File: config.mk
export PLATFORM = asap7
export DESIGN_NAME = mem_txn_scheduler
export DESIGN_NICKNAME = d
export VERILOG_FILES = /design/src/rtl/mem_sched_pkg.sv /design/src/rtl/rr_lock_picker.sv /design/src/rtl/mem_txn_scheduler.sv
export SDC_FILE = /design/constraint.sdc
export NUM_CORES = 1
export LEC_CHECK = 0
export ABC_AREA = 1
export BUFFER_PORTS_ARGS = -buffer_cell BUFx2_ASAP7_75t_R
export CAP_MARGIN = 20
export CORE_MARGIN = 0.5
export CORE_UTILIZATION = 52
export CORNER = TC
export DETAILED_ROUTE_END_ITERATION = 10
export HOLD_SLACK_MARGIN = 15.0
export PLACE_DENSITY = 0.83
export SETUP_SLACK_MARGIN = 15.0
export SYNTH_ARGS = -nofsm -noshare
export SYNTH_HDL_FRONTEND = slang
export SYNTH_HIERARCHICAL = 1
export SYNTH_MINIMUM_KEEP_SIZE = 0
export SYNTH_SLANG_ARGS = --single-unit
File: constraint.sdc
# times in ps, capacitances in fF
create_clock -name clk -period 376 [get_ports clk]
set_input_delay 18.8 -clock clk [delete_from_list [all_inputs] [get_ports clk]]
set_output_delay 18.8 -clock clk [all_outputs]
set_load 5 [all_outputs]
File: src/rtl/mem_sched_pkg.sv
// Shared types and constants for the two-core memory transaction scheduler.
package mem_sched_pkg;

  typedef enum logic [1:0] {
    IDLE  = 2'd0,
    ISSUE = 2'd1,
    WAIT  = 2'd2,
    DONE  = 2'd3
  } state_t;

  localparam logic CORE0  = 1'b0;
  localparam logic CORE1  = 1'b1;
  localparam int   STAT_W = 16;

  function automatic logic [STAT_W-1:0] sat_inc(input logic [STAT_W-1:0] v);
    return (&v) ? v : v + 1'b1;
  endfunction

endpackage

File: src/rtl/rr_lock_picker.sv
// Two-way round-robin winner selection; a held lock restricts the choice to its owner.
module rr_lock_picker
  import mem_sched_pkg::*;
(
  input  logic [1:0] req,
  input  logic       last_grant,
  input  logic       lock_valid,
  input  logic       lock_owner,
  output logic       grant_valid,
  output logic       grant_id
);

  always_comb begin
    grant_valid = 1'b0;
    grant_id    = CORE0;
    if (lock_valid) begin
      grant_valid = req[lock_owner];
      grant_id    = lock_owner;
    end else begin
      case (req)
        2'b01: begin grant_valid = 1'b1; grant_id = CORE0;       end
        2'b10: begin grant_valid = 1'b1; grant_id = CORE1;       end
        2'b11: begin grant_valid = 1'b1; grant_id = ~last_grant; end
        default: ;
      endcase
    end
  end

endmodule

File: src/rtl/mem_txn_scheduler.sv
// Shares one single-port RAM between two cores: req/ack handshake, round-robin, bus lock.
// Optional grant/conflict statistics ports when MEM_SCHED_STATS_EN is defined.
module mem_txn_scheduler
  import mem_sched_pkg::*;
#(
  parameter int ADDR_W   = 32,
  parameter int DATA_W   = 32,
  parameter int RD_LAT   = 2,
  parameter int MAX_LOCK = 4
) (
  input  logic              clk,
  input  logic              rst_n,
  input  logic              c0_req,
  input  logic [ADDR_W-1:0] c0_addr,
  input  logic [DATA_W-1:0] c0_wdata,
  input  logic              c0_we,
  input  logic              c0_lock,
  input  logic              c1_req,
  input  logic [ADDR_W-1:0] c1_addr,
  input  logic [DATA_W-1:0] c1_wdata,
  input  logic              c1_we,
  input  logic              c1_lock,
  output logic              c0_ack,
  output logic [DATA_W-1:0] c0_rdata,
  output logic              c1_ack,
  output logic [DATA_W-1:0] c1_rdata,
  output logic              ram_en,
  output logic              ram_we,
  output logic [ADDR_W-1:0] ram_addr,
  output logic [DATA_W-1:0] ram_wdata,
  input  logic [DATA_W-1:0] ram_rdata,
  output logic              busy
`ifdef MEM_SCHED_STATS_EN
  ,
  output logic [STAT_W-1:0] c0_grant_cnt,
  output logic [STAT_W-1:0] c1_grant_cnt,
  output logic [STAT_W-1:0] conflict_cnt
`endif
);

  localparam int CNT_W = $clog2(MAX_LOCK + 1);
  localparam int LAT_W = $clog2(RD_LAT + 1);

  state_t              r_state, w_next_state;
  logic                r_last_grant;
  logic                r_lock_valid;
  logic [CNT_W-1:0]    r_lock_cnt;
  logic [ADDR_W-1:0]   r_addr;
  logic [DATA_W-1:0]   r_wdata;
  logic                r_we;
  logic                r_lock;
  logic [DATA_W-1:0]   r_rdata;
  logic [LAT_W-1:0]    r_wait_cnt;
  logic                w_grant_valid;
  logic                w_grant_id;
  logic                w_wait_last;

  rr_lock_picker u_picker (
    .req         ({c1_req, c0_req}),
    .last_grant  (r_last_grant),
    .lock_valid  (r_lock_valid),
    .lock_owner  (r_last_grant),
    .grant_valid (w_grant_valid),
    .grant_id    (w_grant_id)
  );

  assign w_wait_last = (r_wait_cnt == LAT_W'(RD_LAT - 1));

  always_comb begin
    w_next_state = r_state;
    ram_en       = 1'b0;
    ram_we       = 1'b0;
    ram_addr     = '0;
    ram_wdata    = '0;
    c0_ack       = 1'b0;
    c1_ack       = 1'b0;
    c0_rdata     = '0;
    c1_rdata     = '0;
    busy         = (r_state != IDLE);
    case (r_state)
      IDLE:  if (w_grant_valid) w_next_state = ISSUE;
      ISSUE: begin
        ram_en       = 1'b1;
        ram_we       = r_we;
        ram_addr     = r_addr;
        ram_wdata    = r_wdata;
        w_next_state = r_we ? DONE : WAIT;
      end
      WAIT:  if (w_wait_last) w_next_state = DONE;
      DONE: begin
        if (r_last_grant == CORE0) begin
          c0_ack   = 1'b1;
          c0_rdata = r_rdata;
        end else begin
          c1_ack   = 1'b1;
          c1_rdata = r_rdata;
        end
        w_next_state = IDLE;
      end
      default: w_next_state = IDLE;
    endcase
  end

  always_ff @(posedge clk or negedge rst_n) begin
    if (!rst_n) begin
      r_state      <= IDLE;
      r_last_grant <= CORE1;
      r_lock_valid <= 1'b0;
      r_lock_cnt   <= '0;
      r_addr       <= '0;
      r_wdata      <= '0;
      r_we         <= 1'b0;
      r_lock       <= 1'b0;
      r_rdata      <= '0;
      r_wait_cnt   <= '0;
    end else begin
      r_state <= w_next_state;
      case (r_state)
        IDLE: begin
          if (w_grant_valid) begin
            r_last_grant <= w_grant_id;
            r_addr       <= (w_grant_id == CORE1) ? c1_addr  : c0_addr;
            r_wdata      <= (w_grant_id == CORE1) ? c1_wdata : c0_wdata;
            r_we         <= (w_grant_id == CORE1) ? c1_we    : c0_we;
            r_lock       <= (w_grant_id == CORE1) ? c1_lock  : c0_lock;
            r_rdata      <= '0;
            r_wait_cnt   <= '0;
          end else if (r_lock_valid) begin
            // Owner let go of req while holding the lock: release it at once.
            r_lock_valid <= 1'b0;
            r_lock_cnt   <= '0;
          end
        end
        WAIT: begin
          r_wait_cnt <= r_wait_cnt + 1'b1;
          if (w_wait_last) r_rdata <= ram_rdata;
        end
        DONE: begin
          if (r_lock && (int'(r_lock_cnt) + 1 < MAX_LOCK)) begin
            r_lock_valid <= 1'b1;
            r_lock_cnt   <= r_lock_cnt + 1'b1;
          end else begin
            r_lock_valid <= 1'b0;
            r_lock_cnt   <= '0;
          end
        end
        default: ;
      endcase
    end
  end

`ifdef MEM_SCHED_STATS_EN
  logic [STAT_W-1:0] r_c0_grant_cnt, r_c1_grant_cnt, r_conflict_cnt;

  always_ff @(posedge clk or negedge rst_n) begin
    if (!rst_n) begin
      r_c0_grant_cnt <= '0;
      r_c1_grant_cnt <= '0;
      r_conflict_cnt <= '0;
    end else if (r_state == IDLE) begin
      if (c0_req && c1_req) r_conflict_cnt <= sat_inc(r_conflict_cnt);
      if (w_grant_valid && (w_grant_id == CORE0)) r_c0_grant_cnt <= sat_inc(r_c0_grant_cnt);
      if (w_grant_valid && (w_grant_id == CORE1)) r_c1_grant_cnt <= sat_inc(r_c1_grant_cnt);
    end
  end

  assign c0_grant_cnt = r_c0_grant_cnt;
  assign c1_grant_cnt = r_c1_grant_cnt;
  assign conflict_cnt = r_conflict_cnt;
`endif

endmodule

# ---- Yosys cells after proc, flatten, opt, wreduce, memory -nomap -nowiden
# Index checks and enable logic that the tools add are counted.
dict set report word_totals {
  ff_bits 107
  input_bits 168
  output_inout_bits 133
  word_cells 77
}
dict set report classes {
  add_sub_neg 3
  order_cmp 2
  eq_ne 11
  n_mux 38
  n_bitwise 1
  n_reduce_logical 12
}
# cell n
set ops {}
lappend ops {{32-bit 2-to-1 mux} 10}
lappend ops {{32-bit case mux with 2 select lines} 1}
lappend ops {{1-bit 2-to-1 mux} 16}
lappend ops {{3-bit 2-to-1 mux} 3}
lappend ops {{2-bit equality test (second input constant)} 4}
lappend ops {{2-bit case mux with 4 select lines} 1}
lappend ops {{2-bit AND reduction} 4}
lappend ops {{2-bit by 1-bit equality test with 1-bit output (second input constant)} 3}
lappend ops {{2-bit 2-to-1 mux} 3}
lappend ops {{2-bit inequality test (second input constant)} 3}
lappend ops {{3-bit case mux with 2 select lines} 1}
lappend ops {{3-bit AND reduction} 2}
lappend ops {{2-bit nonzero test} 3}
lappend ops {{3-bit by 1-bit adder with 4-bit output (second input constant)} 1}
lappend ops {{4-bit by 3-bit less-than comparator with 1-bit output (second input constant)} 1}
lappend ops {{1-bit case mux with 2 select lines} 2}
lappend ops {{2-bit case mux with 2 select lines} 1}
lappend ops {{3-bit by 1-bit adder with 3-bit output (second input constant)} 1}
lappend ops {{3-bit OR reduction} 1}
lappend ops {{2-bit by 1-bit adder with 2-bit output (second input constant)} 1}
lappend ops {{2-bit zero test} 1}
lappend ops {{1-bit by 2-bit less-than comparator with 1-bit output (second input constant)} 1}
lappend ops {{2-bit by 1-bit inequality test with 1-bit output (second input constant)} 1}
lappend ops {{1-bit logical AND} 1}
lappend ops {{1-bit NOT} 1}

# ---- Logic depth before layout (Yosys ltp)
# Gate-level depths: netlist of run 1.
dict set report logic_depth {
  ltp_word 6
  ltp_mapped 11
  ltp_nobuf 8
}

# ---- Modules after synthesis
# The synthesis of run 1 kept the hierarchy.
# module n_inst cells_each area_per_inst_um2 seq_area_each_um2
set by_module_without_submodules {}
lappend by_module_without_submodules {mem_txn_scheduler 1 790 109.073 40.182}
lappend by_module_without_submodules {rr_lock_picker 1 9 0.889 0.000}

# ---- Least setup slack after synthesis of run 1
# No wires, ideal clock.
dict set report synth_timing {
  path_kind {flip-flop to flip-flop}
  start {register r_last_grant}
  end {register r_addr[0]}
  setup_ps 26.7
  arrival_time_ps 316.2
  required_time_ps 349.3
  slack_ps 33.1
  path_stages_with_launch 11
  n_path_buf 4
  period_less_slack_ps 342.9
  cell_sequence {DFFASRHQNx1 BUFx2 INVx1 BUFx2 AND2x2 OAI21x1 INVx1 BUFx3 BUFx2 AOI21x1 OAI21x1}
}
dict set report synth_between {
  elab_chain_len 4
  word_cells_on_any_way 8
  cone_classes {mux: 6; bitwise: 1; reduce/logical: 1}
}
# element line
set synth_lines {}
lappend synth_lines {{start: declaration} mem_txn_scheduler.sv:45} ;# logic r_last_grant;
lappend synth_lines {{start signal: assignment} mem_txn_scheduler.sv:121} ;# r_last_grant <= w_grant_id;
lappend synth_lines {{1-bit NOT} rr_lock_picker.sv:23} ;# 2'b11: begin grant_valid = 1'b1; grant_id = ~last_grant; end
lappend synth_lines {{1-bit case mux with 2 select lines} rr_lock_picker.sv:20} ;# case (req)
lappend synth_lines {{1-bit 2-to-1 mux *} rr_lock_picker.sv:16} ;# if (lock_valid) begin
lappend synth_lines {{via w_grant_id} mem_txn_scheduler.sv:55} ;# logic w_grant_id;
lappend synth_lines {{32-bit 2-to-1 mux *} mem_txn_scheduler.sv:122} ;# r_addr <= (w_grant_id == CORE1) ? c1_addr : c0_addr;
lappend synth_lines {{end signal: assignment} mem_txn_scheduler.sv:122}
lappend synth_lines {{end: declaration} mem_txn_scheduler.sv:48} ;# logic [ADDR_W-1:0] r_addr;
# Mark *: on every way through the listed nets, which the timed path passes. The rest lies on a longest branch. The select of a mux whose other input is x is not followed.
# A chain may end at the register's enable or synchronous reset.

# ---- Worst setup path after layout of run 1
dict set report layout_timing {
  start {register r_lock_valid}
  end {register r_wdata[13]}
}
dict set report layout_between {
  elab_chain_len 2
  word_cells_on_any_way 4
  cone_classes {mux: 3; reduce/logical: 1}
}
# element line
set layout_lines {}
lappend layout_lines {{start: declaration} mem_txn_scheduler.sv:46} ;# logic r_lock_valid;
lappend layout_lines {{start signal: assignment} mem_txn_scheduler.sv:108} ;# r_lock_valid <= 1'b0;
lappend layout_lines {{start signal: assignment} mem_txn_scheduler.sv:130} ;# r_lock_valid <= 1'b0;
lappend layout_lines {{start signal: assignment} mem_txn_scheduler.sv:140} ;# r_lock_valid <= 1'b1;
lappend layout_lines {{1-bit 2-to-1 mux} rr_lock_picker.sv:16}
lappend layout_lines {{via w_grant_id} mem_txn_scheduler.sv:55}
lappend layout_lines {{32-bit 2-to-1 mux} mem_txn_scheduler.sv:123} ;# r_wdata <= (w_grant_id == CORE1) ? c1_wdata : c0_wdata;
lappend layout_lines {{end signal: assignment} mem_txn_scheduler.sv:123}
lappend layout_lines {{end: declaration} mem_txn_scheduler.sv:49} ;# logic [DATA_W-1:0] r_wdata;
# The timed path passes the listed nets, and every way through them passes these cells.

==> flow_summary.toml, run 1 <==
[status]
status = "complete, no violations"

[synthesis]
synth_xor_area_frac = 0
ys_ff_latch = 106
syn_avg_cell_area_sq_um = 0.138
syn_area_sq_um = 110
synth_adder_area_share = 0
async_reset_ff_frac = 1.00
ys_seq_area_frac = 0.365
synth_ff_type = "DFFASRHQNx1"
syn_inst = 799
synth_compound_area_frac = 0.237
synth_comb_area_leader = "simple AND/OR/NAND/NOR gates"
yosysWarnings = 33
synth_cell_types = 23
synthSimpleGateAreaFrac = 0.305

[pwr]
power.internal_uw = 1370
switching_share = 0.492
p_leak_uw = 0.130
ir_drop_mv = 8.85
p_seq_frac = 0.242
clockPowerShare = 0.065
powerDensity_nw_per_um2 = 16200
pwr-share-comb = 0.693
p_sw_uw = 1330

[clock_network]
cts_root_buf = "BUFx4"
cts_tree = "done"
cts_buffers = 9
path_clk_slew_ps = 32
htree_levels = 3
clk_latency_ps = 67
clockBufferDepth = 2
clock_sinks = 106

[routing]
viasPerCell = 6.58
drt_first_pass_iters = 4
route.antenna.remaining_nets = 0
wl_m2_um = 913
routed_wl_mm = 3.33
wire_per_inst_um = 1.98
m4_length_um = 460
drt_iter0_markers = 307
dr_wl_m3_mm = 1.75
via_count = 11000
route.detailed.drc = 0

[floorplanning]
initial_utilization = 0.531
fp-row-count = 53
ios = 301
die_y_um = 15.5
die-area_sq_um = 242
die_w_um = 15.5
core_sq_um = 207

[critical_path]
r2r_cells = 10
r2r_start = "r_lock_valid"
cp_max_fo = 66
endpoint_kind = "register"
critical_path_arrival_ps = 414
timing.rr.end = "r_wdata[13]"
crit_path_start_kind = "register"
reg2reg_slack_ps = 12
crit_type = "reg -> reg"
cp.required_ps = 426

[layout]
layout_common_cells = "BUFx2, DFFASRHQNx1, TIEHIx1, OAI21x1, AND3x1"
fill_cells = 800
seq_area_sq_um = 40.2
multi_input_area_sq_um = 59.6
final_layout_size_suffix_gt1_frac = 0.545
final_nets = 1738
syn2layout_area_growth_pct = 50.9
antenna_cells = 0
final_common_cell = "BUFx2"

[min_path]
hold_depth = 6
min_to = "r_addr[16]"
hold_class = "in -> reg"
min_from = "c1_addr[16]"

[global_routing]
gr-usage-all-layers = 0.145
grt_max_degree = 69
grt_pass1_vias = 9575
grt_overflow = 0
grt_pass1_wl_mm = 4.60

[timing]
fin_crit_ps = 364
setup_tns_ps = 0
max_freq_ghz = 2.75
setup_slack_ps = 11.7
fin_crit_sh = 0.969
worst_slew_pin_slew_ps = 241
grt_setup_unrepaired = "false"
final-max-slew-violation-count = 0
setup_violations = 0
hold_viol_final = 0
relSlewSlack = 0.247
skew_ps = 3.82

[placement]
post-dp-hpwl_mm = 1.74
dp_worst_setup_slack_ps = 83.8
io_buffers = 300
place_congestion = 0.565

[job]
cap_violations = 0
[worst max-delay path by stage]
stage | start | endpoint | slack, ps
after global placement | r_state[1] | r_rdata[9] | 86
after global routing | r_lock_valid | r_wdata[13] | 14
final | r_lock_valid | r_wdata[13] | 12
after CTS | r_state[1] | ram_wdata[0] | 20
after detailed placement | r_state[1] | r_rdata[9] | 84
after floorplan | r_last_grant | r_addr[0] | 33
[area by class of cell]
cell class	count	share of cell area
tie cells	106	0.0279
clock buffers	12	0.00808
repair buffers	733	0.330
clock inverters	2	0.000966
inverters	48	0.0137
flip-flops and latches	106	0.242
multi-input cells	566	0.359
well taps	106	0.0186
[power by group through the flow]
| stage | Combinational (uW) | Clock [uW] | Sequential, uW |
|---|---|---|---|
| 3_5_place_dp | 1490 | 0 | 665 |
| 4_1_cts | 1730 | 174 | 654 |
| 2_1_floorplan | 1360 | 0 | 640 |
| 6_report | 1870 | 176 | 652 |
| 5_1_grt | 1930 | 186 | 659 |
| 3_3_place_gp | 1480 | 0 | 662 |
[registers in the layout, summed over array words and instances, names as in the netlist, 2 cells and up]
name        count
r_wait_cnt      2
r_rdata        32
r_addr         32
r_wdata        32
r_state         2
r_lock_cnt      2
[per-layer routing]
metal | track usage | share of wire | up-vias
M3 | 0.301 | 0.52 | 1086
M4 | 0.0476 | 0.14 | 240
M2 | 0.300 | 0.27 | 5652
M7 | 0 | 0 | -
M1 | - | - | 4069
M6 | 0 | 0 | 0
M5 | 0.0641 | 0.063 | 2
[kinds of logic (layout without fill, tap and decap cells)]
family                 after synthesis  count (layout)
AOI/OAI and AO/OA                  240             240
DFF                                106             106
other                                1             106
buffers and inverters              126             795
and+or+nand+nor                    326             326
[synthesized netlist by cell type (9+ instances only)]
cell type,count,share of area
AND3x1,98,0.078
INVx1,44,0.018
NOR2x1,69,0.055
NAND3x1,24,0.035
NAND2x1,31,0.025
BUFx3,10,0.0080
NAND2x2,21,0.028
BUFx6f,14,0.019
AO21x1,68,0.054
OAI21x1,105,0.11
AND2x2,70,0.056
BUFx2,46,0.030
AOI21x1,67,0.071
NAND3x2,9,0.024
DFFASRHQNx1,106,0.37
[metrics by stage]
step	util	power (uW)	std cells	instance area [sq um]	hold slack (ps)
final	0.801	2690	1679	166	16.8
after global routing	0.801	2770	1679	166	13.5
after CTS	0.745	2560	1523	154	-27.1
after detailed placement	0.648	2160	1253	134	45.5
after global placement	0.648	2140	1253	134	45.2
after floorplan	-	2000	904	115	-7.87
[timing repair]
item	4_1_cts	5_1_grt
setup buffers	0	5
hold buffers	256	151
endpoints found under the setup margin	0	46
gates resized for setup	0	1
hold endpoints to repair	151	127
[critical path: stages, from the launching register on]
cell         delay, ps
DFFASRHQNx1         59
INVx1               31
INVx3               16
NAND2x1             14
OAI21x1             20
INVx3               12
BUFx10              33
AOI21x1             31
BUFx2               30
OAI21x1             11
BUFx2               26
Note: power is estimated with default switching activity, not from simulation.
==> run 2, diff against run 1 <==
--- a/config.mk
+++ b/config.mk
@@ -8,6 +8,7 @@
 export ABC_AREA = 1
 export BUFFER_PORTS_ARGS = -buffer_cell BUFx2_ASAP7_75t_R
 export CAP_MARGIN = 20
+export CORE_ASPECT_RATIO = 0.6
 export CORE_MARGIN = 0.5
 export CORE_UTILIZATION = 52
 export CORNER = TC
==> constraint.sdc (replaced) <==
# times in ps, capacitances in fF
create_clock -name clk -period 405 [get_ports clk]
set_input_delay 20.25 -clock clk [delete_from_list [all_inputs] [get_ports clk]]
set_output_delay 20.25 -clock clk [all_outputs]
set_load 5 [all_outputs]
==> run 2 against run 1 <==
  * First-iteration DRC count shrank 16%
  * Via count grew 1.0%
  * Cell area rose by 0.53%
  * Critical path depth shrank 5
  * Critical path type is now reg -> out
  * Clock power hardly changed
  * Count of clock-buffer cells in the layout is 2 lower
  * Register-to-register slack improved by 26 ps
==> flow_summary.toml, run 2 (synthesis results as in run 1) <==
[status]
status = "complete, no violations"

[layout]
fin_cells = 1676
final_util = 0.807
layout_common_cells = "BUFx2, DFFASRHQNx1, TIEHIx1, OAI21x1, AND3x1"
antenna_cells = 0
final_nets = 1757
layout_top_registers = "r_addr (32), r_rdata (32), r_wdata (32)"
final_layout_size_suffix_gt1_frac = 0.550
syn2layout_area_growth_pct = 51.7
final_common_cell = "BUFx2"

[critical_path]
crit_path_start_kind = "register"
critPathMaxStageDelay_ps = 90
worstPathCellList = "INVx3, NAND2x1, BUFx10, NOR2x1, BUFx2"
cp_max_fo = 67
crit_buf_inv = 3
cpLargestDelayFamily = "buffers and inverters"
cp.required_ps = 385
crit_type = "reg -> out"
endpoint_kind = "primary output"
slowest_stage = "DFFASRHQNx1"
critical_path_arrival_ps = 350

[routing]
route.detailed.drc = 0
viasPerCell = 6.66
drt_first_pass_iters = 4
drt_iter0_markers = 259
routed_wl_mm = 3.32
wire_per_inst_um = 1.98
via_count = 11200
route.antenna.remaining_nets = 0

[timing]
setup_violations = 0
holdWs_ps = 17.5
worst_slew_pin_slew_ps = 207
hold_viol_final = 0
fin_crit_ps = 370
final-max-slew-violation-count = 0
fin_crit_sh = 0.914
skew_ps = 5.03
setup_tns_ps = 0
grt_setup_unrepaired = "false"
relSlewSlack = 0.355
max_freq_ghz = 2.70

[floorplanning]
die-area_sq_um = 242
initial_utilization = 0.532
die_w_um = 19.8
fp-row-count = 41
core_sq_um = 207
die_y_um = 12.3
ios = 301

[placement]
io_buffers = 300
place_congestion = 0.550
post-dp-hpwl_mm = 1.79
post-place-cells = 1228

[pwr]
clockPowerShare = 0.071
switching_share = 0.496
powerDensity_nw_per_um2 = 14900
ir_drop_mv = 8.38
p_leak_uw = 0.131
finalPower_uw = 2490
p_sw_uw = 1240
pwr-share-comb = 0.686
power.internal_uw = 1260
p_seq_frac = 0.243

[global_routing]
grt_overflow = 0
grt_pass1_wl_mm = 4.49
grt_max_degree = 69
gr-usage-all-layers = 0.143
grt_pass1_vias = 9397

[clock_network]
path_clk_slew_ps = 33
cts_root_buf = "BUFx4"
clockBufferDepth = 2
clk_latency_ps = 70
clock_sinks = 106
htree_levels = 3
cts_tree = "done"
cts_resized = 0
cts_buffers = 9

[job]
cap_violations = 0

[min_path]
hold_class = "in -> reg"
[run 2: final timing paths]
kind,cells past startpoint,end,slack (ps),start
max,5,ram_wdata[12],35,r_state[0]
min,6,r_addr[27],18,c1_addr[27]
min in group asynchronous,6,r_last_grant,26,rst_n
min reg2reg,1,r_wait_cnt[1],62,r_wait_cnt[1]
max reg2reg,9,r_addr[12],38,r_last_grant
max in group asynchronous,6,r_addr[26],322,rst_n
[run 2: layout make-up]
cell class | count | area [sq um]
clock inverters | 6 | 0.802
fillers | 873 | 40.0
well taps | 82 | 2.39
multi-input cells | 566 | 59.6
repair buffers | 752 | 55.9
inverters | 48 | 2.26
flip-flops and latches | 106 | 40.2
clock buffers | 10 | 1.09
tie cells | 106 | 4.64
[run 2: worst register-to-register path: cells and delay by family (launching register included)]
family          cells  stage delay [ps]
compound gates      3               45
simple gates        2               93
buf+inv             4              152
flops               1               66
[run 2: routing by layer]
metal | routed length, um | global-route usage | up-vias
M1 | - | - | 4111
M2 | 977 | 0.337 | 5805
M3 | 1710 | 0.284 | 1041
M4 | 487 | 0.0538 | 202
M5 | 140 | 0.0315 | 0
M6 | 0 | 0 | 0
M7 | 0 | 0 | -
[run 2: power groups by stage]
stage	Combinational [uW]	Clock [uW]	Sequential, uW
6_report	1710	177	606
5_1_grt	1770	185	614
4_1_cts	1610	174	603
2_1_floorplan	1270	0	594
3_5_place_dp	1390	0	613
3_3_place_gp	1370	0	609
[run 2: what timing repair did]
action | CTS | global route
endpoints found under the setup margin | 0 | 17
hold buffers | 252 | 178
endpoints found under the hold margin | 155 | 152
setup buffers | 0 | 2
[run 2: stage by stage]
step / cell area (sq um) / setup slack, ps
detailed placement: 133 / 94.2
global route: 167 / 27.1
CTS: 154 / 29.7
floorplan: 115 / 62.1
finish: 167 / 34.6
global placement: 133 / 99.0
==> run 3, diff against run 2 <==
--- a/config.mk
+++ b/config.mk
@@ -5,16 +5,15 @@
 export SDC_FILE = /design/constraint.sdc
 export NUM_CORES = 1
 export LEC_CHECK = 0
-export ABC_AREA = 1
 export BUFFER_PORTS_ARGS = -buffer_cell BUFx2_ASAP7_75t_R
 export CAP_MARGIN = 20
 export CORE_ASPECT_RATIO = 0.6
 export CORE_MARGIN = 0.5
-export CORE_UTILIZATION = 52
+export CORE_UTILIZATION = 50
 export CORNER = TC
 export DETAILED_ROUTE_END_ITERATION = 10
 export HOLD_SLACK_MARGIN = 15.0
-export PLACE_DENSITY = 0.83
+export PLACE_DENSITY = 0.82
 export SETUP_SLACK_MARGIN = 15.0
 export SYNTH_ARGS = -nofsm -noshare
 export SYNTH_HDL_FRONTEND = slang
==> run 3 against run 2 <==
  * Synthesized area is 16% lower
  * Global-route usage is 0.15 points lower
  * Synthesized cell count is 15% lower
  * Largest power group unchanged
  * Non-clock buffer count is 64 lower
  * Critical path type unchanged
==> flow_summary.toml, run 3 <==
[layout]
layout_top_registers = "r_addr (32), r_rdata (32), r_wdata (32)"
fill_cells = 754
final_util = 0.814
layout_common_cells = "BUFx2, INVx1, DFFASRHQNx1, TIEHIx1, NOR2x1"
syn2layout_area_growth_pct = 58.7
postLayoutCellArea_sq_um = 146
antenna_cells = 0
final_common_cell = "BUFx2"
final_layout_size_suffix_gt1_frac = 0.574
fin_cells = 1500
final_nets = 1587

[routing]
m4_length_um = 441
dr_wl_m3_mm = 1.40
wire_per_inst_um = 1.87
routed_wl_mm = 2.80
drt_iter0_markers = 303
route.detailed.drc = 0
wl_m2_um = 827
via_count = 9841
viasPerCell = 6.56
route.antenna.remaining_nets = 0
drt_first_pass_iters = 4

[synthesis]
yosysWarnings = 33
ys_seq_area_frac = 0.438
synth_common_cells = "INVx1, DFFASRHQNx1, NOR2x1"
yosys.area.top_type = "DFFASRHQNx1"
yosysMostFrequentCell = "INVx1"
yosys-top-cells-area = "DFFASRHQNx1, NOR2x1, AOI21x1"
ys_ff_latch = 106
synth_ff_type = "DFFASRHQNx1"
syn_inst = 677
yosysTopAreaCellShare = 0.438
syn_area_sq_um = 91.8
synth_cell_types = 29
syn_avg_cell_area_sq_um = 0.136
async_reset_ff_frac = 1.00

[critical_path]
worstPathCellList = "INVx4, NAND2x1, BUFx6f, NOR2x1, BUFx2"
r2r_start = "r_lock_valid"
r2r_cells = 10
crit_type = "reg -> out"
crit_path_start_kind = "register"
slowest_stage = "DFFASRHQNx1"
cp_max_fo = 65
cp.required_ps = 385
critPathLaunch = "r_state[0]"
critPathMaxStageDelay_ps = 93
endpoint_kind = "primary output"
critical_path_arrival_ps = 372

[global_routing]
gr-usage-all-layers = 0.142
grt_overflow = 0
grt_pass1_wl_mm = 3.96
grt_pass1_vias = 8464
grt_max_degree = 116

[placement]
post-place-cells = 1110
placed_area_sq_um = 117
io_buffers = 300
place_congestion = 0.557
post-dp-hpwl_mm = 1.56

[timing]
worst_slew_pin_slew_ps = 268
holdWs_ps = 18.3
fin_crit_sh = 0.970
relSlewSlack = 0.161
max_freq_ghz = 2.55
skew_ps = 4.12
hold_viol_final = 0
grt_setup_unrepaired = "false"
fin_crit_ps = 393
setup_tns_ps = 0
final-max-slew-violation-count = 0
setup_violations = 0

[floorplanning]
fp-row-count = 38
die_y_um = 11.5
initial_utilization = 0.513
die-area_sq_um = 213
ios = 301
core_sq_um = 179
die_w_um = 18.5

[clock_network]
cts_buffers = 9
clk_latency_ps = 66
cts_root_buf = "BUFx4"
clock_sinks = 106
htree_levels = 3
clockBufferDepth = 2
cts_tree = "done"
path_clk_slew_ps = 33

[pwr]
ir_drop_mv = 7.69
powerDensity_nw_per_um2 = 14300
p_leak_uw = 0.116

[job]
cap_violations = 0

[min_path]
hold_class = "in -> reg"
hold_depth = 6
min_from = "c1_wdata[25]"

[status]
status = "complete, no violations"
-- run 3: cell count changes after synthesis, moves of 7 or more --
cell	change
INVx1	+66
BUFx6f	-7
AO21x1	-61
OAI21x1	-103
NAND3x2	-8
NAND2x2	-21
AO33x2	+32
OA211x2	+66
AND3x1	-64
NAND2x1	+38
NAND3x1	-24
NOR2x1	+32
AND2x2	-67
-- run 3: area by class of cell --
type | count | area, sq um | share of cell area
clock inverters | 4 | 0.335 | 0.00230
flip-flops and latches | 106 | 40.2 | 0.276
inverters | 112 | 4.96 | 0.0340
multi-input cells | 396 | 41.3 | 0.284
tie cells | 106 | 4.64 | 0.0318
repair buffers | 688 | 50.9 | 0.350
clock buffers | 12 | 1.14 | 0.00780
well taps | 76 | 2.22 | 0.0152
-- run 3: stage by stage --
stage / power [uW] / worst slack, ps
final: 2080 / 12.3
after global routing: 2150 / 10.2
after CTS: 1920 / 20.1
after detailed placement: 1610 / 53.4
after global placement: 1590 / 54.5
after floorplan: 1440 / 91.8
-- run 3: final timing paths --
| check | endpoint | slack (ps) |
|---|---|---|
| min reg2reg | r_lock_cnt[0] | 68 |
| max reg2reg | r_addr[17] | 18 |
| min in group asynchronous | r_last_grant | 29 |
| min | r_wdata[25] | 18 |
| max | ram_addr[6] | 12 |
| max in group asynchronous | r_rdata[20] | 260 |
-- run 3: per-layer routing --
| layer | track usage | share of wire |
|---|---|---|
| M2 | 0.326 | 0.30 |
| M3 | 0.283 | 0.50 |
| M4 | 0.0565 | 0.16 |
| M5 | 0.0322 | 0.045 |
| M6 | 0 | 0 |
| M7 | 0 | 0 |
-- run 3: cell families (layout without fill, tap and decap cells) --
kind of cell              after synthesis  count (layout)  synth area share
buffers and inverters                 174             816             0.112
xor gates and xnor gates                1               1           0.00175
AOI/OAI and AO/OA                     180             180             0.240
DFF                                   106             106             0.438
and+or+nand+nor                       215             215             0.208
other                                   1             106          0.000476
-- run 3: power by group --
group	total, uW	internal (uW)	leakage (uW)	switching (uW)
Clock	156	52.2	0.00166	104
Combinational	1310	605	0.0961	701
Sequential	623	496	0.0187	127
Total	2080	1150	0.116	932
-- run 3: worst max-delay path: cells and delay by family, from the launching register on --
kind	cells	cell delay (ps)
buffers and inverters	3	99
flip-flops	1	93
AND/OR/NAND/NOR	2	53
-- run 3: what timing repair did --
item | CTS | global route
gates resized for setup | 0 | 0
setup buffers | 2 | 4
setup endpoints to repair | 47 | 63
endpoints found under the hold margin | 156 | 36
hold buffers | 226 | 142
